`config.mk`:
```
export PLATFORM = ihp-sg13g2
export DESIGN_NAME = dup_keyed_burst_ctrl
export DESIGN_NICKNAME = d
export VERILOG_FILES = /design/src/rtl/dup_keyed_burst_ctrl.sv
export SDC_FILE = /design/constraint.sdc
export NUM_CORES = 1
export LEC_CHECK = 0
export ABC_AREA = 1
export BUFFER_PORTS_ARGS = -buffer_cell sg13g2_buf_4
export CORE_AREA = 22 22 90 93
export CTS_CLUSTER_DIAMETER = 30
export DETAILED_ROUTE_END_ITERATION = 8
export DIE_AREA = 0 0 112 115
export PLACE_DENSITY = 0.67
export SLEW_MARGIN = 20
export SYNTH_ARGS = -nofsm -noshare
export SYNTH_HDL_FRONTEND = slang
export SYNTH_SLANG_ARGS = --single-unit
```
`constraint.sdc`:
```
create_clock -name clk -period 1.64 [get_ports clk]
set_clock_uncertainty 0.05 [all_clocks]
set_input_delay 0.328 -clock clk [delete_from_list [all_inputs] [get_ports clk]]
set_output_delay 0.328 -clock clk [all_outputs]
set_load 0.02 [all_outputs]
```
`src/rtl/dup_keyed_burst_ctrl.sv`:
```
// Key-locked burst/handshake controller: each key bit picks a genuine or decoy state copy at one branch.
// Optional decoy lockout is compiled in when DUP_LOCKOUT_EN is defined.
module dup_keyed_burst_ctrl #(
   parameter logic [3:0] CORRECT_KEY = 4'b1011,
   parameter int         CNT_W       = 4,
   parameter int         BURST_LEN   = 8,
   parameter int         TO_W        = 5,
   parameter int         ACK_TIMEOUT = 16
) (
   input  logic             clk,
   input  logic             rst,
   input  logic             start_i,
   input  logic             en_i,
   input  logic             ack_i,
   input  logic             abort_i,
   input  logic [3:0]       key_i,
   output logic             busy_o,
   output logic             beat_o,
   output logic             req_o,
   output logic             done_o,
   output logic             err_o,
   output logic [CNT_W-1:0] cnt_o
);

   typedef enum logic [3:0] {
      S_IDLE       = 4'd0,
      S_LOAD       = 4'd1,
      S_LOAD_D     = 4'd2,
      S_RUN        = 4'd3,
      S_RUN_D      = 4'd4,
      S_WAIT_ACK   = 4'd5,
      S_WAIT_ACK_D = 4'd6,
      S_DONE       = 4'd7,
      S_DONE_D     = 4'd8,
      S_FAULT      = 4'd9,
      S_LOCKED     = 4'd10
   } state_t;

   localparam logic [CNT_W-1:0] CNT_ZERO  = {CNT_W{1'b0}};
   localparam logic [CNT_W-1:0] CNT_ONE   = CNT_W'(1);
   localparam logic [CNT_W-1:0] RUN_LIM   = CNT_W'(BURST_LEN - 1);
   localparam logic [CNT_W-1:0] RUN_D_LIM = CNT_W'(BURST_LEN - 2);
   localparam logic [TO_W-1:0]  TO_ZERO   = {TO_W{1'b0}};
   localparam logic [TO_W-1:0]  TO_ONE    = TO_W'(1);
   localparam logic [TO_W-1:0]  TO_LIM    = TO_W'(ACK_TIMEOUT - 1);

   state_t           state_q, state_d, state_nom_s;
   logic [CNT_W-1:0] cnt_q, cnt_d, run_lim_s;
   logic [TO_W-1:0]  tcnt_q, tcnt_d;
   logic [3:0]       key_ok_s;
   logic             abort_ok_s;
   logic             busy_q, run_q, req_q, done_q, err_q;

   assign key_ok_s   = ~(key_i ^ CORRECT_KEY);
   // The decoy run copy ends one beat early.
   assign run_lim_s  = (state_q == S_RUN_D) ? RUN_D_LIM : RUN_LIM;
   assign abort_ok_s = abort_i && (state_q != S_IDLE) && (state_q != S_LOCKED);

   // Nominal next state and counter updates; abort has top priority
   always_comb begin
      state_nom_s = state_q;
      cnt_d       = cnt_q;
      tcnt_d      = tcnt_q;
      if (abort_ok_s) begin
         state_nom_s = S_IDLE;
         cnt_d       = CNT_ZERO;
         tcnt_d      = TO_ZERO;
      end else begin
         case (state_q)
            S_IDLE: begin
               if (start_i) begin
                  state_nom_s = key_ok_s[0] ? S_LOAD : S_LOAD_D;
               end else begin
                  state_nom_s = S_IDLE;
               end
            end
            S_LOAD, S_LOAD_D: begin
               cnt_d       = CNT_ZERO;
               state_nom_s = key_ok_s[1] ? S_RUN : S_RUN_D;
            end
            S_RUN, S_RUN_D: begin
               if (en_i && (cnt_q == run_lim_s)) begin
                  cnt_d       = CNT_ZERO;
                  tcnt_d      = TO_ZERO;
                  state_nom_s = key_ok_s[2] ? S_WAIT_ACK : S_WAIT_ACK_D;
               end else if (en_i) begin
                  cnt_d = cnt_q + CNT_ONE;
               end else begin
                  cnt_d = cnt_q;
               end
            end
            S_WAIT_ACK: begin
               if (ack_i) begin
                  state_nom_s = key_ok_s[3] ? S_DONE : S_DONE_D;
               end else if (tcnt_q == TO_LIM) begin
                  state_nom_s = S_FAULT;
               end else begin
                  tcnt_d = tcnt_q + TO_ONE;
               end
            end
            S_WAIT_ACK_D: begin
               if (tcnt_q == TO_LIM) begin
                  state_nom_s = S_FAULT;
               end else begin
                  tcnt_d = tcnt_q + TO_ONE;
               end
            end
            S_DONE, S_DONE_D: begin
               state_nom_s = S_IDLE;
            end
            S_FAULT: begin
               state_nom_s = S_FAULT;
            end
`ifdef DUP_LOCKOUT_EN
            S_LOCKED: begin
               state_nom_s = S_LOCKED;
            end
`endif
            default: begin
               state_nom_s = S_IDLE;
               cnt_d       = CNT_ZERO;
               tcnt_d      = TO_ZERO;
            end
         endcase
      end
   end

`ifdef DUP_LOCKOUT_EN
   logic [1:0] dcnt_q, dcnt_d;
   logic       dup_entry_s;

   function automatic logic is_dup(input state_t s);
      case (s)
         S_LOAD_D, S_RUN_D, S_WAIT_ACK_D, S_DONE_D: is_dup = 1'b1;
         default:                                   is_dup = 1'b0;
      endcase
   endfunction

   assign dup_entry_s = is_dup(state_nom_s) && (state_nom_s != state_q);

   // Decoy entry accounting; the entry that would reach three diverts into LOCKED
   always_comb begin
      if (dup_entry_s && (dcnt_q >= 2'd2)) begin
         state_d = S_LOCKED;
         dcnt_d  = dcnt_q;
      end else if (dup_entry_s) begin
         state_d = state_nom_s;
         dcnt_d  = dcnt_q + 2'd1;
      end else begin
         state_d = state_nom_s;
         dcnt_d  = dcnt_q;
      end
   end
`else
   assign state_d = state_nom_s;
`endif

   // State, counters and Moore outputs decoded from the next state
   always_ff @(posedge clk or posedge rst) begin
      if (rst) begin
         state_q <= S_IDLE;
         cnt_q   <= CNT_ZERO;
         tcnt_q  <= TO_ZERO;
         busy_q  <= 1'b0;
         run_q   <= 1'b0;
         req_q   <= 1'b0;
         done_q  <= 1'b0;
         err_q   <= 1'b0;
`ifdef DUP_LOCKOUT_EN
         dcnt_q  <= 2'd0;
`endif
      end else begin
         state_q <= state_d;
         cnt_q   <= cnt_d;
         tcnt_q  <= tcnt_d;
         busy_q  <= (state_d != S_IDLE) && (state_d != S_LOCKED);
         run_q   <= (state_d == S_RUN) || (state_d == S_RUN_D);
         req_q   <= (state_d == S_WAIT_ACK) || (state_d == S_WAIT_ACK_D);
         done_q  <= (state_d == S_DONE);
         err_q   <= (state_d == S_DONE_D) || (state_d == S_FAULT) || (state_d == S_LOCKED);
`ifdef DUP_LOCKOUT_EN
         dcnt_q  <= dcnt_d;
`endif
      end
   end

   assign busy_o = busy_q;
   assign beat_o = run_q & en_i;
   assign req_o  = req_q;
   assign done_o = done_q;
   assign err_o  = err_q;
   assign cnt_o  = cnt_q;

endmodule
```
Yosys cells after proc, flatten, opt, wreduce, memory -nomap -nowiden
Index checks and enable logic that the tools add are counted.

word-level totals
  logic and storage cells = 76
  bits of input ports = 10
  flip-flop bits (word level) = 18

cells by class
  bitwise operators = 3
  muxes and demuxes = 20
  reductions and logical operators = 17
  add/subtract/negate cells = 2
  equal/unequal tests = 26

operators with widths
  operator             number
  $eq 4x3->1 const B   8
  $mux 4               8
  $pmux 4 s6           1
  $eq 4x4->1 const B   5
  $mux 5               4
  $pmux 5 s4           1
  $eq 4x2->1 const B   3
  $ne 4x4->1 const B   3
  $reduce_or 6->1      2
  $pmux 4 s2           1
  $reduce_bool 4->1    2
  $mux 2               3
  $ne 3x3->1 const B   2
  $add 5x1->5 const B  1
  $eq 5x4->1 const B   1
  $add 4x1->4 const B  1
  $eq 4x1->1 const B   1
  $eq 4x3->1           1
  $logic_and 1x1->1    4
  $logic_not 4->1      1
  $logic_or 1x1->1     4
  $ne 2x1->1 const B   2
  $not 4->4            1
  $reduce_or 2->1      2
  6 further kinds      6

Longest topological paths before layout
Gate-level depths: netlist of run 1.

  word-level depth = 10
  depth in mapped cells = 13

Worst setup path after synthesis of run 1
No wires, ideal clock.

  path type = in2reg
  start = input port en_i
  end = register busy_q, in the netlist busy_o
  arrival = 1.031 ns
  stages on the path = 11
  slack = 0.439 ns
  buffers on the path = 0
  library setup time = 0.120 ns
  required time = 1.470 ns
  cell sequence = nand2_1 -> nor3_1 -> nand2_1 -> nor3_1 -> nor2_1 -> nand2_1 -> nand2_1 -> nand2_2 -> nand2_2 -> nor2_1 -> nand2_1

between the ends
  longest elaborated chain between the ends = 6

ends and longest elaborated chain
  what                                             RTL line  text
  start: declaration                               13        input logic en_i,
  $logic_and 1x1->1 (*)                            82        if (en_i && (cnt_q == run_lim_s)) begin
  $mux 4 (*)                                       82
  $pmux 4 s6 (*)                                   69        case (state_q)
  $mux 4 (*)                                       64        if (abort_ok_s) begin
  $ne 4x4->1 or $reduce_bool 4->1 (tied branches)  176       busy_q <= (state_d != S_IDLE) && (state_d != S_LOCKED);
  $logic_and 1x1->1 (*)                            176
  end signal: assignment                           176
  end: declaration                                 52        logic busy_q, run_q, req_q, done_q, err_q;

Every way passes the cells marked *; elsewhere a longest branch is shown, timed or not.
A chain may end at the register's enable or synchronous reset.

Worst setup path in the final report of run 1
  start = register state_q[2]
  end = register cnt_q[3], in the netlist cnt_o[3]

between the ends
  longest elaborated chain between the ends = 7

ends and longest elaborated chain
  what                      RTL line  text
  start: declaration        47        state_t state_q, state_d, state_nom_s;
  start signal: assignment  173       state_q <= state_d;
  $eq 4x3->1                56, 69
  $mux 1                    56        assign run_lim_s = (state_q == S_RUN_D) ? RUN_D_LIM : RUN_LIM;
  $eq 4x3->1                82
  $logic_and 1x1->1         82
  $mux 4                    82
  $pmux 4 s2                69
  $mux 4                    64
  end signal: assignment    174       cnt_q <= cnt_d;
  end: declaration          48        logic [CNT_W-1:0] cnt_q, cnt_d, run_lim_s;

Several ways; a longest one is shown, not always the timed one.

==> results of run 1 <==
[metal layers]
metal / part of all wire / wire, um
Metal5: 0 / 0
Metal4: 0.025 / 89
Metal3: 0.37 / 1320
Metal2: 0.61 / 2170
[worst reg2reg max path: cells and delay by family (launching register included)]
kind	cells	stage delay, ns
AO/OA/AOI/OAI	1	0.10
buffers and inverters	3	0.28
flip-flops	1	0.27
AND/OR/NAND/NOR	6	0.56
[flip-flops by register name, summed over array words and instances, names as in the netlist]
register	cells
tcnt_q	5
cnt_o	4
state_q	3
busy_o	1
done_o	1
err_o	1
req_o	1
run_q	1
[layout by cell type (no fill, tap or decap), drive strengths merged, types with 4 or more instances in the layout]
cell | synthesis | layout
nand2 | 40 | 40
nand3 | 8 | 8
nor3 | 8 | 8
o21ai | 9 | 9
nor2 | 22 | 22
inv | 32 | 35
dfrbpq | 17 | 17
buf | 1 | 26
nand2b | 4 | 4
a21oi | 14 | 14
[where the power goes]
part | switching [W] | internal, W
sequential | 0.0000608 | 0.000704
clock | 0.0000946 | 0.0000660
combinational | 0.000423 | 0.000242
[final cells by class]
type                            instances  area, sq um  share of cell area
Multi-Input combinational cell        114          987               0.420
Sequential cell                        17          833               0.354
Clock inverter                          3         16.3             0.00694
Clock buffer                            5         45.4              0.0193
Inverter                               32          187              0.0795
Timing Repair Buffer                   21          283               0.120
[worst max-delay path by stage]
stage	startpoint	end	slack [ns]	cells past startpoint
after floorplan	en_i	busy_o$_DFF_PP0_	0.44	11
after global placement	en_i	busy_o$_DFF_PP0_	0.26	12
after detailed placement	en_i	busy_o$_DFF_PP0_	0.25	12
after CTS	state_q[2]$_DFF_PP0_	cnt_o[3]$_DFFE_PP0P_	0.26	10
after global routing	state_q[2]$_DFF_PP0_	cnt_o[3]$_DFFE_PP0P_	0.09	10
final	state_q[2]$_DFF_PP0_	cnt_o[3]$_DFFE_PP0P_	0.25	10
[kinds of logic after synthesis]
kind of cell              count (synthesis)
DFF                                      17
and+or+nand+nor                          88
buffers and inverters                    33
xor gates and xnor gates                  1
AOI/OAI and AO/OA                        25
[through the flow]
| step | area [sq um] | setup WS (ns) | cells | hold WS, ns |
|---|---|---|---|---|
| final | 2350 | 0.253 | 192 | 0.236 |
| after global routing | 2350 | 0.0926 | 192 | 0.264 |
| after CTS | 2350 | 0.261 | 192 | 0.238 |
| after detailed placement | 2290 | 0.247 | 184 | 0.220 |
| after global placement | 2290 | 0.262 | 184 | 0.214 |
| after floorplan | 2020 | 0.439 | 164 | 0.205 |
==> summary.txt, run 1 <==
Yosys
  – Syn avg cell area: between 10 and 15 sq um
  – Syn Std Cell Area: 2020 sq um
  – YS warnings: 1
  – Largest family of logic cells by synthesized area: simple AND/OR/NAND/NOR gates
  – Seq cells post-synth: 17
  – Most common cell in the netlist: nand2_1
  – Synth top area cells: dfrbpq_1 (41%), nand2_1 (13%), inv_1 (7.3%)
  – Most area-hungry cell type in the Yosys netlist: dfrbpq_1
  – Post-synthesis mux area share: 0
  – Sequential share of the synthesized area: 0.413
  – Synth cell types: 21
  – Synth Flop Type: dfrbpq_1
  – Mapped Cells: about 160
  – Top cell type's share of synthesized area: 0.413
  – Post-synth top cells: nand2_1 (35), inv_1 (27), nor2_1 (18), dfrbpq_1 (17), a21oi_1 (13)
  – Post-synthesis compound-gate area fraction: 0.117
  – Simple-Gate Fraction of Synth Area: 0.365
  – Syn_nets: roughly 170
  – Area share of xor/xnor cells in the synthesized design: 0.00720

Power
  – Pwr dens: ~680 nW/um^2
  – Overall power: 0.00159 W
  – Static Leak: 148 nW
  – Maximum VDD drop: approximately 6100 uV

Detailed routing
  – DR pass1 iterations: 4
  – Starting DRC count in detailed routing: 99
  – Total Wirelength: ~3600 um
  – Routed wire per std cell: 18.6 um
  – Post-route antenna net violation count: 0
  – Vias per inst: 5.43
  – DR vias: 1043
  – # DRC: 0

Critical path
  – CP top delay family: simple AND/OR/NAND/NOR gates
  – Critical-path cell list: inv_1 > nor2_1 > nand3_1 > nand2_1 > nor2_2 > inv_1 > nand3_1 > inv_1 > nand3_1 > o21ai_1
  – WP data required: between 1.5 and 2 ns
  – Max Fanout on Critical Path: 6
  – Crit path kind: register to register
  – Crit path capture type: register
  – Crit Reg-Reg Startpoint: state_q[2]$_DFF_PP0_
  – Crit path launch type: register
  – R2R Path End: cnt_o[3]$_DFFE_PP0P_
  – Crit path DAT: 1.39 ns
  – Worst Reg2Reg Path Length in Cells: 10
  – CP max-delay cell: dfrbpq_1
  – Crit path largest cell delay: 0.27 ns
  – R2R Setup Slk: 0.25 ns
  – WP buf/inv: 3

STA
  – Rel. slew slack: 0.886
  – RSZ-0062 raised after global routing: false
  – Worst-Margin Slew: 0.285 ns
  – Fmax: roughly 700 MHz
  – Endpoints failing setup: 0
  – Pins over their fanout limit: 0
  – Final Max Tran Viols: 0
  – Part of the cycle the worst path needs: 0.845
  – TNS Setup: 0 ns
  – Final hold vios: 0
  – Min Clock Period, post-route: 1.39 ns

GRT
  – Overflow after GRT: 0
  – Largest net degree at the start of global routing: 9
  – Vias in the first global route: 1050
  – Metal4 usage: 0
  – Aggregate global-route resource usage: 0.0435
  – Initial antenna violation count: 0
  – Metal3 GRT Util: 0.0538
  – Metal2 usage: 0.132
  – First-pass GRT wire length: 6070 um
  – Global routing's busiest layer: Metal2

Clock tree
  – Post-CTS setup buffer count: 0
  – Hold buffers post-CTS: 0
  – H-tree lvl count: 2
  – CTS sink count: 17
  – Reg clk slew, reported paths: 0.06 ns
  – Skew-Pair Late Insertion Delay: 0.19 ns
  – CTS buffer count: 5
  – Root buffer cell: buf_2
  – Maximum buffer depth of the clock tree: 2
  – CTS resizes: 0
  – CTS tree: built

Status
  – Status: completed

Final layout
  – Fill count: 290
  – Area Overhead vs Synth: 16.7%
  – # diodes: 0
  – Final Util: 0.511
  – Layout cell share with drive strength beyond 1: 0.208
  – Final nets: approximately 200

Worst hold path
  – HP Class: register to register
  – WHS Endpoint: tcnt_q[4]$_DFFE_PP0P_
  – Hold path startpoint: tcnt_q[4]$_DFFE_PP0P_
  – Hold path cells: 2

Die
  – Die Wd: 112 um
  – Die height: ~120 um
  – TAP cells: 0
  – Placeable Area: 4600 sq um
  – IO Count: 19
  – Standard-cell row count: 18
  – Initial Utilization: 0.438
  – Die outline area: about 13000 sq um

Place
  – GP Congestion: 0.470
  – PortBufs: 18
  – DP HPWL: 3020 um

Flow run
  – Max cap viols: 0
No activity file was read; power rests on OpenSTA's default activity.
==> run 2: changes to the inputs <==
--- a/config.mk
+++ b/config.mk
@@ -5,13 +5,13 @@
 export SDC_FILE = /design/constraint.sdc
 export NUM_CORES = 1
 export LEC_CHECK = 0
-export ABC_AREA = 1
+export ABC_AREA = 0
 export BUFFER_PORTS_ARGS = -buffer_cell sg13g2_buf_4
-export CORE_AREA = 22 22 90 93
+export CORE_AREA = 22 22 93 96
 export CTS_CLUSTER_DIAMETER = 30
 export DETAILED_ROUTE_END_ITERATION = 8
-export DIE_AREA = 0 0 112 115
-export PLACE_DENSITY = 0.67
+export DIE_AREA = 0 0 115 118
+export PLACE_DENSITY = 0.66
 export SLEW_MARGIN = 20
 export SYNTH_ARGS = -nofsm -noshare
 export SYNTH_HDL_FRONTEND = slang
==> constraint.sdc (replaced) <==
create_clock -name clk -period 1.45 [get_ports clk]
set_clock_uncertainty 0.05 [all_clocks]
set_input_delay 0.29 -clock clk [delete_from_list [all_inputs] [get_ports clk]]
set_output_delay 0.29 -clock clk [all_outputs]
set_load 0.02 [all_outputs]
==> run 2 against run 1 <==
Register-to-register slack worse by 0.16 ns. Synthesized cell count is 4.3% lower. Utilization is 0.47 points lower. Synthesized area is 7.2% higher.
==> summary.txt, run 2 <==
Status
  – Status: completed

GRT
  – Largest net degree at the start of global routing: 9 (unchanged)
  – Vias in the first global route: 1175 (+12%)
  – Initial antenna violation count: 0 (unchanged)
  – First-pass GRT wire length: 6870 um (+13%)
  – Aggregate global-route resource usage: 0.0467 (+0.00321)
  – Overflow after GRT: 0 (unchanged)

Die
  – Placeable Area: 5070 sq um (+10%)
  – Standard-cell row count: 19 (+1)
  – Initial Utilization: 0.426 (-0.0113)
  – Die height: 118 um (+2.6%)
  – TAP cells: 0 (unchanged)
  – IO Count: 19 (unchanged)
  – Die Wd: 115 um (+2.7%)
  – Die outline area: 13600 sq um (+5.4%)

Yosys
  – YS warnings: 1 (unchanged)
  – Synth Flop Type: dfrbpq_1
  – Post-synth top cells: o21ai_1 (22), dfrbpq_1 (17), inv_1 (15), nand2_1 (12), a21oi_1 (9)
  – Most area-hungry cell type in the Yosys netlist: dfrbpq_1
  – Most common cell in the netlist: o21ai_1
  – Syn avg cell area: 13.8 sq um (+12%)
  – Top cell type's share of synthesized area: 0.385 (-0.0277)
  – Syn_nets: 167 (-4.0%)
  – Mapped Cells: 157 (-4.3%)
  – Synth cell types: 29 (+38%)
  – Syn Std Cell Area: 2160 sq um (+7.2%)
  – Sequential share of the synthesized area: 0.385 (-0.0277)
  – Synth top area cells: dfrbpq_1 (39%), o21ai_1 (9.2%), nand2_1 (4.0%)
  – Seq cells post-synth: 17 (unchanged)

Place
  – Placed Cells: 184 (unchanged)
  – DP HPWL: 3480 um (+15%)
  – Placement Setup Slack: -0.0218 ns (-0.269 ns)
  – GP Congestion: 0.505 (+7.3%)
  – PortBufs: 18 (unchanged)

Detailed routing
  – DR vias: 1197 (+15%)
  – Starting DRC count in detailed routing: 90 (-9.1%)
  – Total Wirelength: 4300 um (+20%)
  – Vias per inst: 6.20 (+14%)
  – WL Metal2: 2350 um (+8.7%)
  – Routed wire per std cell: 22.3 um (+20%)
  – Post-route antenna net violation count: 0 (unchanged)
  – Metal3 Wirelength: 1850 um (+40%)
  – WL Metal4: 92 um (+3.4%)
  – DR pass1 iterations: 4 (unchanged)
  – # DRC: 0 (unchanged)

STA
  – Final hold vios: 0 (unchanged)
  – Rel. slew slack: 0.893 (+0.00731)
  – RSZ-0062 raised after global routing: false
  – Slack of the critical path: 0.0939 ns (-0.159 ns)
  – Final Max Tran Viols: 0 (unchanged)
  – Endpoints failing setup: 0 (unchanged)
  – Fmax: 737 MHz (+2.3%)
  – Part of the cycle the worst path needs: 0.935 (+0.0897)
  – Pins over their fanout limit: 0 (unchanged)
  – Min Clock Period, post-route: 1.36 ns (-0.0305 ns)
  – Worst-Margin Slew: 0.267 ns (-0.0183 ns)

Final layout
  – Most frequent cells in the layout: buf_4 (24), o21ai_1 (22), inv_1 (18)
  – Final Util: 0.506 (-0.00473)
  – Layout Cells excl Fill: 193 (+0.52%)
  – Largest register FFs: 5 (unchanged)
  – Final nets: 202 (+0.50%)
  – Area Overhead vs Synth: 18.6%
  – # diodes: 0 (unchanged)
  – Commonest non-fill, non-tap cell in the layout: buf_4
  – Register bank with the most flops: tcnt_q
  – Fill count: 312 (+7.6%)
  – Layout cell share with drive strength beyond 1: 0.181 (-0.0270)

Flow run
  – Max cap viols: 0 (unchanged)

Critical path
  – Max Fanout on Critical Path: 8 (+2)
  – WP data required: 1.47 ns (-0.17 ns)
  – Crit path capture type: register
  – Crit path DAT: 1.38 ns (about the same)
  – Crit path kind: register to register
  – Crit path launch type: register

Clock tree
  – Root buffer cell: buf_4
  – Reg clk slew, reported paths: 0.04 ns (-0.02 ns)
  – CTS tree: built
  – H-tree lvl count: 2 (unchanged)
  – CTS buffer count: 5 (unchanged)
  – Skew-Pair Late Insertion Delay: 0.19 ns (about the same)
  – Maximum buffer depth of the clock tree: 2 (unchanged)
  – CTS sink count: 17 (unchanged)

Power
  – Static Leak: 167 nW (+13%)
  – Maximum VDD drop: 4480 uV (-26%)
  – Pwr dens: 728 nW/um^2 (+7.6%)

Worst hold path
  – HP Class: register to register
==> run 2: timing repair <==
action	4_1_cts	5_1_grt
setup endpoints to repair	3	9
hold buffers	0	0
resized for setup	1	6
pin swaps	0	3
setup buffers	0	1
cloned	0	0
==> run 2: path summary, 6_finish.rpt <==
kind / start / endpoint / slack [ns] / cells past startpoint
max: state_q[1]$_DFF_PP0_ / req_o$_DFF_PP0_ / 0.09 / 7
min: tcnt_q[3]$_DFFE_PP0P_ / tcnt_q[3]$_DFFE_PP0P_ / 0.24 / 2
max reg2reg: state_q[1]$_DFF_PP0_ / req_o$_DFF_PP0_ / 0.09 / 7
min reg2reg: tcnt_q[3]$_DFFE_PP0P_ / tcnt_q[3]$_DFFE_PP0P_ / 0.24 / 2
max in group asynchronous: rst / cnt_o[3]$_DFFE_PP0P_ / 0.78 / 3
min in group asynchronous: rst / tcnt_q[4]$_DFFE_PP0P_ / 0.27 / 2
==> run 2: worst max-delay path, stage by stage (launching register included) <==
cell and delay, ns:
dfrbpq_2 0.23, buf_2 0.14, xnor2_1 0.13, nand3b_1 0.13
nand4_1 0.16, or3_1 0.22, xnor2_1 0.09, and2_1 0.09
==> run 2: per-stage QoR <==
step | total power (W) | hold slack, ns | area (sq um) | TNS (ns)
global placement | 0.00158 | 0.231 | 2450 | 0
CTS | 0.00185 | 0.240 | 2540 | 0
global route | 0.00198 | 0.268 | 2560 | 0
floorplan | 0.00138 | 0.213 | 2160 | 0
finish | 0.00187 | 0.238 | 2560 | 0
detailed placement | 0.00160 | 0.230 | 2450 | -0.0418
==> run 2: final cells by class <==
cell class	count	area, sq um	area share
clock inverter	3	16.3	0.00637
inverter	15	81.6	0.0318
clock buffer	5	72.6	0.0283
sequential	17	838	0.327
timing repair buffer	34	390	0.152
multi-input combinational	119	1160	0.454
==> run 2: where the power goes <==
part | total, W | switching (W) | internal, W
combinational | 0.000788 | 0.000441 | 0.000347
clock | 0.000244 | 0.000112 | 0.000133
sequential | 0.000833 | 0.0000555 | 0.000778
total | 0.00187 | 0.000608 | 0.00126
==> run 2: kinds of logic after synthesis <==
group,share of synthesized area
compound gates,0.188
simple gates,0.322
flops,0.385
mux,0.00840
xor+xnor,0.0202
buf+inv,0.0756
==> run 2: routing by layer <==
| metal | vias to the layer above | share of wire | track usage |
|---|---|---|---|
| Metal4 | 0 | 0.021 | 0.000701 |
| Metal5 | - | 0 | 0 |
| Metal3 | 23 | 0.43 | 0.0732 |
| Metal1 | 623 | - | - |
| Metal2 | 551 | 0.55 | 0.118 |
